### src/rtl/axi_lite_master.sv
// Single-outstanding AXI-Lite master: one command in, one AXI transaction, one response out.
// Every AXI wait state is bounded by TIMEOUT cycles and then aborts with a SLVERR-style response.
module axi_lite_master #(
    parameter int TIMEOUT = 256
) (
    input  logic        clk,
    input  logic        rst,

    input  logic        cmd_valid,
    output logic        cmd_ready,
    input  logic        cmd_write,
    input  logic [31:0] cmd_addr,
    input  logic [31:0] cmd_wdata,
    input  logic [3:0]  cmd_wstrb,

    output logic        rsp_valid,
    input  logic        rsp_ready,
    output logic [31:0] rsp_rdata,
    output logic [1:0]  rsp_resp,
    output logic        rsp_timeout,

    output logic [31:0] awaddr,
    output logic        awvalid,
    input  logic        awready,
    output logic [31:0] wdata,
    output logic [3:0]  wstrb,
    output logic        wvalid,
    input  logic        wready,
    input  logic [1:0]  bresp,
    input  logic        bvalid,
    output logic        bready,

    output logic [31:0] araddr,
    output logic        arvalid,
    input  logic        arready,
    input  logic [31:0] rdata,
    input  logic [1:0]  rresp,
    input  logic        rvalid,
    output logic        rready
);

    typedef enum logic [2:0] {
        IDLE    = 3'd0,
        WR_REQ  = 3'd1,
        WR_RESP = 3'd2,
        RD_REQ  = 3'd3,
        RD_DATA = 3'd4,
        RESP    = 3'd5
    } state_t;

    state_t      state;
    logic [15:0] cnt;
    logic        aw_done;
    logic        w_done;

    logic        waiting;
    logic        expired;
    logic        hs_any;
    logic        abort;

    assign waiting = (state == WR_REQ) || (state == WR_RESP) ||
                     (state == RD_REQ) || (state == RD_DATA);
    assign expired = (cnt >= 16'(TIMEOUT - 1));
    assign hs_any  = (awvalid && awready) || (wvalid && wready) ||
                     (arvalid && arready) || (bvalid && bready) ||
                     (rvalid && rready);
    // A handshake landing on the expiry cycle wins, as does a write whose AW/W are both already done.
    assign abort   = waiting && expired && !hs_any &&
                     !((state == WR_REQ) && aw_done && w_done);

    always_ff @(posedge clk or posedge rst) begin
        if (rst) begin
            state       <= IDLE;
            cnt         <= '0;
            aw_done     <= 1'b0;
            w_done      <= 1'b0;
            cmd_ready   <= 1'b0;
            rsp_valid   <= 1'b0;
            rsp_rdata   <= '0;
            rsp_resp    <= '0;
            rsp_timeout <= 1'b0;
            awaddr      <= '0;
            awvalid     <= 1'b0;
            wdata       <= '0;
            wstrb       <= '0;
            wvalid      <= 1'b0;
            bready      <= 1'b0;
            araddr      <= '0;
            arvalid     <= 1'b0;
            rready      <= 1'b0;
        end else if (abort) begin
            awvalid     <= 1'b0;
            wvalid      <= 1'b0;
            bready      <= 1'b0;
            arvalid     <= 1'b0;
            rready      <= 1'b0;
            rsp_resp    <= 2'b10;
            rsp_rdata   <= 32'hDEAD_BEEF;
            rsp_timeout <= 1'b1;
            rsp_valid   <= 1'b1;
            state       <= RESP;
        end else begin
            case (state)
                IDLE: begin
                    cmd_ready <= 1'b1;
                    if (cmd_valid && cmd_ready) begin
                        cmd_ready <= 1'b0;
                        cnt       <= '0;
                        if (cmd_write) begin
                            awaddr  <= cmd_addr;
                            wdata   <= cmd_wdata;
                            wstrb   <= cmd_wstrb;
                            awvalid <= 1'b1;
                            wvalid  <= 1'b1;
                            aw_done <= 1'b0;
                            w_done  <= 1'b0;
                            state   <= WR_REQ;
                        end else begin
                            araddr  <= cmd_addr;
                            arvalid <= 1'b1;
                            state   <= RD_REQ;
                        end
                    end
                end
                WR_REQ: begin
                    cnt <= cnt + 16'd1;
                    if (awvalid && awready) begin
                        awvalid <= 1'b0;
                        aw_done <= 1'b1;
                    end
                    if (wvalid && wready) begin
                        wvalid <= 1'b0;
                        w_done <= 1'b1;
                    end
                    if (aw_done && w_done) begin
                        bready <= 1'b1;
                        cnt    <= '0;
                        state  <= WR_RESP;
                    end
                end
                WR_RESP: begin
                    cnt <= cnt + 16'd1;
                    if (bvalid && bready) begin
                        bready      <= 1'b0;
                        rsp_resp    <= bresp;
                        rsp_rdata   <= '0;
                        rsp_timeout <= 1'b0;
                        rsp_valid   <= 1'b1;
                        state       <= RESP;
                    end
                end
                RD_REQ: begin
                    cnt <= cnt + 16'd1;
                    if (arvalid && arready) begin
                        arvalid <= 1'b0;
                        rready  <= 1'b1;
                        cnt     <= '0;
                        state   <= RD_DATA;
                    end
                end
                RD_DATA: begin
                    cnt <= cnt + 16'd1;
                    if (rvalid && rready) begin
                        rready      <= 1'b0;
                        rsp_rdata   <= rdata;
                        rsp_resp    <= rresp;
                        rsp_timeout <= 1'b0;
                        rsp_valid   <= 1'b1;
                        state       <= RESP;
                    end
                end
                RESP: begin
                    if (rsp_ready) begin
                        rsp_valid <= 1'b0;
                        cmd_ready <= 1'b1;
                        state     <= IDLE;
                    end
                end
                default: state <= IDLE;
            endcase
        end
    end

endmodule

### config.mk
export PLATFORM = ihp-sg13g2
export DESIGN_NAME = axi_lite_master
export DESIGN_NICKNAME = d
export VERILOG_FILES = /design/src/rtl/axi_lite_master.sv
export SDC_FILE = /design/constraint.sdc
export NUM_CORES = 1
export LEC_CHECK = 0
export BUFFER_PORTS_ARGS = -buffer_cell sg13g2_buf_2
export CAP_MARGIN = 20
export CORE_MARGIN = 20
export CORE_UTILIZATION = 51
export DETAILED_ROUTE_END_ITERATION = 8
export PLACE_DENSITY = 0.82
export SLEW_MARGIN = 10
export SYNTH_ARGS = -nofsm -noshare
export SYNTH_HDL_FRONTEND = slang
export SYNTH_SLANG_ARGS = --single-unit
export TNS_END_PERCENT = 100
### constraint.sdc
create_clock -name clk -period 4.7 [get_ports clk]
set_clock_uncertainty 0.1 [all_clocks]
set_input_delay 0.94 -clock clk [delete_from_list [all_inputs] [get_ports clk]]
set_output_delay 0.94 -clock clk [all_outputs]
set_load 0.01 [all_outputs]
==> impl_metrics.py, run 1 <==
metrics = {
    "sta": {
        "finalSetupTns_ns": 0,
        "drv_fanout": 1,
        "max-slew-margin-rel": 0.8202,
        "min_period_over_period": 0.5100,
        "setup_viol": 0,
        "rsz0062_at_grt": "false",
        "max_slew.worst_pin.slew_ns": 0.4508,
        "post-route-min-period_ns": 2.397,
        "timing.final.hold_violations": 0,
        "final_max_slew_viol_count": 0,
        "max_freq_mhz": 417.2,
        "finalWorstSetupSlack_ns": 2.303,
    },
    "clock_tree": {
        "root_buffer": "buf_8",
        "cts_max_path_buffers": 3,
        "cts_setup_buffers": 0,
        "clock_latency_ns": 0.38,
        "ctsResizeCount": 0,
        "cts_made_buffers": 49,
        "cts.sinks": 163,
        "cts_max_level": 5,
        "path_clk_slew_ns": 0.03,
        "cts_tree": "done",
        "ctsHoldBuffers": 0,
    },
    "pwr": {
        "switching_share": 0.2405,
        "sequentialPowerShare": 0.505,
        "pwr-share-comb": 0.243,
        "power_density_nw_per_um2": 352.3,
        "p_leak_nw": 637.5,
        "p_switching_mw": 1.405,
        "power_frac_clock": 0.251,
        "peakVddDrop_uv": 5677,
        "p_int_mw": 4.434,
    },
    "setup_path": {
        "cp_max_fo": 8,
        "cpMostUsedCell": "buf_1",
        "endpoint_kind": "flip-flop",
        "cpPeakStageDelay_ns": 0.26,
        "worstSetupPathType": "in -> reg",
        "crit_family": "buffers and inverters",
        "required_ns": 4.85,
        "cp.arrival_ns": 2.55,
        "path_cells": "buf_2 > nand2_1 > nor3_1 > and2_1 > buf_1 > buf_1 > buf_1 > mux2_1",
        "rrSetupSlack_ns": 2.66,
        "start_kind": "input port",
        "startpoint": "cmd_valid",
        "r2r-start": "state[1]",
        "slowest_stage": "nor3_1",
        "worst-path-buf-inv": 4,
    },
    "worst_hold_path": {
        "hp-start": "w_done",
        "hp-class": "reg -> reg",
    },
    "synth": {
        "synth_top_area_share": 0.6295,
        "synth_cell_types": 27,
        "synth_nets": 693,
        "netlist_top_cells_area": "dfrbpq_1 63%, mux2_1 15%, nand3_1 4.6%",
        "avgSynthCellArea_um2": 21.91,
        "syn-cell-area_um2": 12680,
        "ys_seq_elements": 163,
        "yosysWarnings": 1,
        "synth_top_area_cell": "dfrbpq_1",
        "synthCells": 579,
        "ys_seq_area_frac": 0.6295,
        "ys.flop_type": "dfrbpq_1",
    },
    "finish": {
        "num-nets-final": 1024,
        "syn2layout_area_growth_pct": 30.68,
        "final_cells": 911,
        "design_area_um2": 16580,
        "drive_above_1_share": 0.3392,
        "antennaDiodeCount": 0,
    },
    "die": {
        "start_util": 0.5199,
        "n_tap_cell": 0,
        "die-area_um2": 39090,
        "pin_count": 256,
        "die_x_um": 197.7,
        "rows": 41,
        "dieHeight_um": 197.7,
        "core_area_um2": 24400,
    },
    "run": {
        "cap_viol_max_count": 0,
    },
    "placement": {
        "io_buffers": 255,
        "dpl_worst_slack_ns": 1.935,
        "place_area_um2": 15060,
        "dp_cells": 859,
        "dp_hpwl_um": 22360,
        "gp_congestion": 0.6144,
    },
    "drt": {
        "via_per_inst": 6.109,
        "dr.pass1.iters": 4,
        "drt_iter0_markers": 218,
        "drc": 0,
        "wl_per_cell_um": 32.94,
        "totalWireLength_um": 30010,
        "antenna_left": 0,
        "vias": 5565,
    },
    "outcome": {
        "violations": "fanout limit",
        "status": "complete, but fails checks",
    },
    "global_routing": {
        "grt_overflow": 0,
        "antenna_found_initial": 0,
        "grt_max_degree": 17,
        "grt_usage": 0.1008,
        "grt_pass1_wl_um": 43920,
        "grt_pass1_vias": 5632,
    },
}
==> cells in the mapped netlist (5+ instances only) <==
cell / number
nor2_1: 27
dfrbpq_1: 163
nor2b_1: 5
a21oi_1: 21
nor3_1: 5
mux2_1: 104
o21ai_1: 39
a22oi_1: 7
inv_1: 7
or2_1: 6
and2_1: 7
nand2b_1: 10
buf_1: 9
nand3_1: 65
nand2_1: 47
buf_2: 26
==> path summary, 6_finish.rpt <==
kind,to,cells past startpoint
max,araddr[11],8
min,w_done,2
max reg2reg,araddr[11],7
min reg2reg,w_done,2
max in group asynchronous,awaddr[5],7
min in group asynchronous,rsp_rdata[16],2
==> registers in the layout, indices dropped and copies added, names as in the netlist, 2 cells and up <==
register,flops
araddr,32
wstrb,4
rsp_resp,2
state,3
wdata,32
awaddr,32
cnt,16
rsp_rdata,32
==> placed cells by master, fill, tap and decap left out, drive strengths merged <==
master | synthesis | routed
a21o | 4 | 4
a21oi | 21 | 21
a221oi | 1 | 1
a22oi | 7 | 7
and2 | 7 | 7
and3 | 3 | 3
buf | 42 | 371
dfrbpq | 163 | 163
inv | 7 | 10
mux2 | 104 | 104
nand2 | 47 | 47
nand2b | 10 | 10
nand3 | 65 | 65
nand3b | 4 | 4
nand4 | 3 | 3
nor2 | 30 | 30
nor2b | 5 | 5
nor3 | 5 | 5
nor4 | 5 | 5
o21ai | 39 | 39
or2 | 6 | 6
or3 | 1 | 1
==> power groups by stage <==
stage               registers (mW)  clock network, mW  logic, mW
floorplan                     3.03                  0      0.689
global placement              2.94                  0       1.37
detailed placement            2.95                  0       1.40
CTS                           2.95               1.47       1.43
global route                  2.99               1.53       1.54
finish                        2.95               1.47       1.42
==> area by class of cell <==
cell class	instances	area, um2
sequential	163	7985
fill	1053	7824
multi-input combinational	367	4231
timing repair buffer	322	2801
clock buffer	49	1504
inverter	7	38.10
clock inverter	3	16.33
==> worst min-delay path, cell delays in order (launching register included) <==
cell	delay, ns
dfrbpq_1	0.17
inv_1	0.03
a22oi_1	0.05
==> per-stage QoR <==
stage,utilization,hold slack [ns],power (mW)
after floorplan,-,0.1633,3.717
after global placement,0.6170,0.1811,4.310
after detailed placement,0.6170,0.1795,4.344
after CTS,0.6794,0.1914,5.849
after global routing,0.6794,0.2063,6.060
final,0.6794,0.1909,5.840
==> per-layer routing <==
layer / GRT usage / routed length, um
Metal5: 0 / 18
Metal4: 0.0007990 / 565
Metal3: 0.1623 / 13490
Metal2: 0.2497 / 15940
==> kinds of logic after synthesis <==
logic type | Yosys count | share of synthesized area
AO/OA/AOI/OAI | 72 | 0.05405
flip-flops | 163 | 0.6295
AND/OR/NAND/NOR | 191 | 0.1307
multiplexers | 104 | 0.1488
buffers and inverters | 49 | 0.03691
Note: power is estimated with default switching activity, not from simulation.
==> run 2, diff against run 1 <==
Settings changed: CORE_UTILIZATION 51 to 46, PLACE_DENSITY 0.82 to 0.78.
Clock period 4.7 ns to 1.95 ns, I/O delays scaled along.
==> run 2 against run 1 <==
Against the previous run:
- combinational power is 140% higher
- non-clock buffer count up 15
- register-to-register slack lost 2.4 ns
- via count shrank 2.9%
- design area increased by 1.3%
- die area is 8.6% higher
- the flow still finishes with violations (fanout limit)
- cell count up 1.6%
- worst hold slack got worse by 0.13 ns
- clock-buffer cell count is the same
- utilization down 5.5 points
- sequential cell count stayed put
==> impl_metrics.py, run 2 (synthesis gave the netlist of run 1 again) <==
metrics = {
    "global_routing": {
        "grt_pass1_vias": 5808,
        "grt_max_degree": 17,
        "grt_usage": 0.08633,
        "antenna_found_initial": 0,
        "grt_pass1_wl_um": 41310,
        "grt_overflow": 0,
    },
    "drt": {
        "via_per_inst": 5.838,
        "drc": 0,
        "drt_iter0_markers": 179,
        "totalWireLength_um": 28020,
        "vias": 5406,
        "wl_per_cell_um": 30.26,
        "antenna_left": 0,
        "dr.pass1.iters": 4,
    },
    "clock_tree": {
        "cts_tree": "done",
        "cts_max_path_buffers": 3,
        "path_clk_slew_ns": 0.02,
        "cts_made_buffers": 49,
        "cts_setup_buffers": 0,
        "root_buffer": "buf_8",
        "clock_latency_ns": 0.37,
        "cts.sinks": 163,
        "cts_max_level": 5,
        "ctsResizeCount": 0,
        "ctsHoldBuffers": 0,
    },
    "setup_path": {
        "slowest_stage": "o21ai_1",
        "cpPeakStageDelay_ns": 0.35,
        "required_ns": 2.09,
        "worst-path-buf-inv": 1,
        "path_cells": "nand4_1 > nor2_2 > nor2_2 > o21ai_1 > buf_8 > nand2b_1 > o21ai_1",
        "crit_family": "simple AND/OR/NAND/NOR gates",
        "cp_max_fo": 8,
        "cp.arrival_ns": 1.83,
        "endpoint_kind": "flip-flop",
        "worstSetupPathType": "reg -> reg",
        "start_kind": "flip-flop",
    },
    "die": {
        "dieHeight_um": 206.1,
        "die_x_um": 206.1,
        "n_tap_cell": 0,
        "core_area_um2": 26920,
        "pin_count": 256,
        "start_util": 0.4713,
        "die-area_um2": 42460,
        "rows": 43,
    },
    "pwr": {
        "peakVddDrop_uv": 8215,
        "power_mw": 14.03,
        "p_leak_nw": 782.8,
        "power_density_nw_per_um2": 835.3,
    },
    "finish": {
        "fill_cells": 1257,
        "syn2layout_area_growth_pct": 32.44,
        "most-common-layout-cells": "262 x buf_2, 163 x dfrbpq_1, 104 x mux2_1",
        "finish.utilization": 0.6241,
        "final_common_cell": "buf_2",
        "multi_input_area_um2": 4231,
        "antennaDiodeCount": 0,
        "drive_above_1_share": 0.3477,
        "register_area_um2": 7985,
        "num-nets-final": 1039,
    },
    "sta": {
        "min_period_over_period": 0.8631,
        "max_freq_mhz": 594.2,
        "rsz0062_at_grt": "false",
        "max-slew-margin-rel": 0.8397,
        "final_max_slew_viol_count": 0,
        "setup_viol": 0,
        "post-route-min-period_ns": 1.683,
        "finalSetupTns_ns": 0,
        "timing.final.hold_violations": 0,
        "drv_fanout": 1,
        "max_slew.worst_pin.slew_ns": 0.4019,
        "hold_slack_ns": 0.06491,
    },
    "placement": {
        "io_buffers": 255,
        "gp_congestion": 0.6176,
        "dp_hpwl_um": 21970,
    },
    "outcome": {
        "violations": "fanout limit",
        "status": "complete, but fails checks",
    },
    "run": {
        "cap_viol_max_count": 0,
    },
    "worst_hold_path": {
        "hp-class": "in -> reg",
    },
}
==> run 2: path summary, 6_finish.rpt <==
check	from	end	slack, ns	depth (start not counted)
max	cnt[4]	cnt[4]	0.27	7
min	rvalid	rready	0.06	2
max reg2reg	cnt[4]	cnt[4]	0.27	7
min reg2reg	w_done	w_done	0.19	2
max in group asynchronous	rst	awaddr[8]	0.99	5
min in group asynchronous	rst	awaddr[27]	0.17	2
==> run 2: final cells by class <==
cell class / instances / share of cell area
Clock buffer: 49 / 0.08953
Clock inverter: 3 / 0.0009720
Inverter: 7 / 0.002592
Multi-Input combinational cell: 367 / 0.2519
Sequential cell: 163 / 0.4753
Timing Repair Buffer: 337 / 0.1797
==> run 2: power by group <==
group	internal, mW	switching, mW
registers	6.55	0.549
clock network	2.43	1.08
logic	1.79	1.63
==> run 2: per-layer routing <==
| metal | track usage | vias up | routed length [um] |
|---|---|---|---|
| Metal3 | 0.1428 | 54 | 13070 |
| Metal4 | 0 | 0 | 239 |
| Metal2 | 0.2098 | 2490 | 14710 |
| Metal5 | 0 | - | 0 |
| Metal1 | - | 2862 | - |
==> run 2: stage by stage <==
| step | setup WS [ns] | instance area, um2 | instances |
|---|---|---|---|
| after CTS | 0.2548 | 16800 | 926 |
| after global routing | 0.1375 | 16800 | 926 |
| after detailed placement | 0.2294 | 15280 | 874 |
| after floorplan | 0.5255 | 12690 | 579 |
| after global placement | 0.2596 | 15280 | 874 |
| final | 0.2670 | 16800 | 926 |
==> run 3, diff against run 2 <==
Clock period 1.95 ns to 1.5 ns, I/O delays scaled along.
==> run 3 against run 2 <==
Against the previous run:
- the run still ends with fanout limit unresolved
- utilization rose by 4.1 points
- clock power rose by 31%
- wire length rose by 9.5%
- first-iteration DRC count rose by 47%
- cell count rose by 7.3%
- design area rose by 6.5%
- via count rose by 7.7%
- fmax rose by 19%
- power rose by 32%
- global-route usage rose by 0.34 points
- largest cell class unchanged
- highest routed layer is now Metal5
==> impl_metrics.py, run 3 (synthesis gave the netlist of run 1 again) <==
metrics = {
    "finish": {
        "antennaDiodeCount": 0,
        "num-nets-final": 1107,
        "final_cells": 994,
        "most-common-layout-cells": "268 x buf_2, 163 x dfrbpq_1, 104 x mux2_1",
        "drive_above_1_share": 0.3461,
        "final_common_cell": "buf_2",
        "fill_cells": 1171,
        "syn2layout_area_growth_pct": 41.05,
    },
    "setup_path": {
        "required_ns": 1.63,
        "worstSetupPathType": "reg -> reg",
        "cp.arrival_ns": 1.54,
        "endpoint_kind": "flip-flop",
        "start_kind": "flip-flop",
        "cp_max_fo": 8,
        "rr_worst_depth": 8,
    },
    "outcome": {
        "status": "complete, but fails checks",
        "violations": "fanout limit",
    },
    "pwr": {
        "p_int_mw": 14.15,
        "power_density_nw_per_um2": 1035,
        "pwr-share-comb": 0.253,
        "p_leak_nw": 739.5,
        "power_frac_clock": 0.248,
        "power_mw": 18.51,
        "p_switching_mw": 4.364,
        "sequentialPowerShare": 0.500,
        "switching_share": 0.2357,
        "peakVddDrop_uv": 13930,
    },
    "clock_tree": {
        "cts_tree": "done",
        "cts_max_path_buffers": 3,
        "root_buffer": "buf_8",
        "cts.sinks": 163,
        "path_clk_slew_ns": 0.03,
        "clock_latency_ns": 0.37,
        "cts_max_level": 5,
        "cts_made_buffers": 49,
    },
    "drt": {
        "antenna_left": 0,
        "via_per_inst": 5.856,
        "drt_iter0_markers": 263,
        "vias": 5821,
        "drc": 0,
        "dr.pass1.iters": 5,
        "wl_per_cell_um": 30.85,
        "totalWireLength_um": 30670,
    },
    "placement": {
        "dp_hpwl_um": 22520,
        "io_buffers": 255,
        "dp_cells": 887,
        "gp_congestion": 0.6043,
    },
    "sta": {
        "post-route-min-period_ns": 1.410,
        "setup_viol": 0,
        "max-slew-margin-rel": 0.9010,
        "timing.final.hold_violations": 0,
        "max_slew.worst_pin.slew_ns": 0.2483,
        "min_period_over_period": 0.9401,
        "final_max_slew_viol_count": 0,
        "max_freq_mhz": 709.1,
        "drv_fanout": 1,
    },
    "global_routing": {
        "grt_usage": 0.08973,
        "grt_pass1_wl_um": 42840,
        "grt_util_metal4": 0.001374,
        "metal3_usage": 0.1467,
        "grt_max_degree": 17,
        "grt_pass1_vias": 5924,
        "grt_overflow": 0,
        "busiest_layer": "Metal2",
        "antenna_found_initial": 0,
        "use_metal2": 0.2189,
    },
    "die": {
        "core_area_um2": 26920,
        "rows": 43,
        "dieHeight_um": 206.1,
        "die_x_um": 206.1,
        "n_tap_cell": 0,
        "die-area_um2": 42460,
        "pin_count": 256,
        "start_util": 0.4713,
    },
    "run": {
        "cap_viol_max_count": 0,
    },
    "worst_hold_path": {
        "hold_depth": 3,
        "hp-class": "in -> reg",
    },
}
## run 3: changes by cell type in the layout (fill, tap and decap cells not counted), moves of 2 or more
cell and change:
nand2_2 +2, dlygate4sd3_1 +53, buf_2 +6, nand2_1 -2, buf_4 +9
## run 3: final timing paths
path | startpoint | endpoint | slack, ns
max in group asynchronous | rst | awaddr[1] | 0.76
worst min register to register | aw_done | aw_done | 0.18
worst max-delay path | state[2] | cnt[11] | 0.09
worst max register to register | state[2] | cnt[11] | 0.09
min in group asynchronous | rst | araddr[12] | 0.10
worst min-delay path | rdata[20] | rsp_rdata[20] | 0.02
## run 3: stage by stage
step | area, um2 | setup TNS, ns | utilization | hold slack [ns] | setup WS [ns]
2_1_floorplan | 12690 | 0 | - | 0.1633 | 0.1542
3_3_place_gp | 15460 | -0.01075 | 0.5744 | 0.1722 | -0.003865
3_5_place_dp | 15460 | -0.3665 | 0.5744 | 0.1761 | -0.03769
4_1_cts | 17080 | 0 | 0.6345 | 0.001899 | 0.01594
5_1_grt | 17890 | -0.007372 | 0.6647 | 0.0003940 | -0.007372
6_report | 17890 | 0 | 0.6647 | 0.02245 | 0.08982
## run 3: power groups by stage
stage                     Combinational [mW]  Clock (mW)  Sequential [mW]
after floorplan                         2.16           0             9.44
after global placement                  4.44           0             9.22
after detailed placement                4.54           0             9.24
after CTS                               4.57        4.62             9.24
after global routing                    5.07        4.84             9.39
final                                   4.68        4.59             9.25
## run 3: cell type report
class | instances | area [um2] | area share
multi-input cells | 367 | 4257 | 0.2379
clock buffers | 49 | 1504 | 0.08407
clock inverters | 3 | 16.33 | 0.0009127
repair buffers | 405 | 4086 | 0.2284
inverters | 7 | 43.55 | 0.002434
flip-flops and latches | 163 | 7985 | 0.4463
## run 3: timing repair
item / in CTS / in global routing
setup buffers: 0 / 3
hold endpoints to repair: 6 / 61
hold buffers: 6 / 47
resized for setup: 0 / 7
setup endpoints to repair: 0 / 83
## run 3: worst max-delay path, stage by stage (launching register included)
cell and delay (ns):
dfrbpq_1 0.25, buf_1 0.13, nand2b_1 0.09, nor2_2 0.07, nor4_1 0.19, o21ai_1 0.10, buf_1 0.16, nand2b_1 0.11
o21ai_1 0.08
## run 3: routing by layer
metal   part of all wire  wire length [um]
Metal2              0.53             16300
Metal3              0.44             13550
Metal4             0.026               802
Metal5           0.00065                20
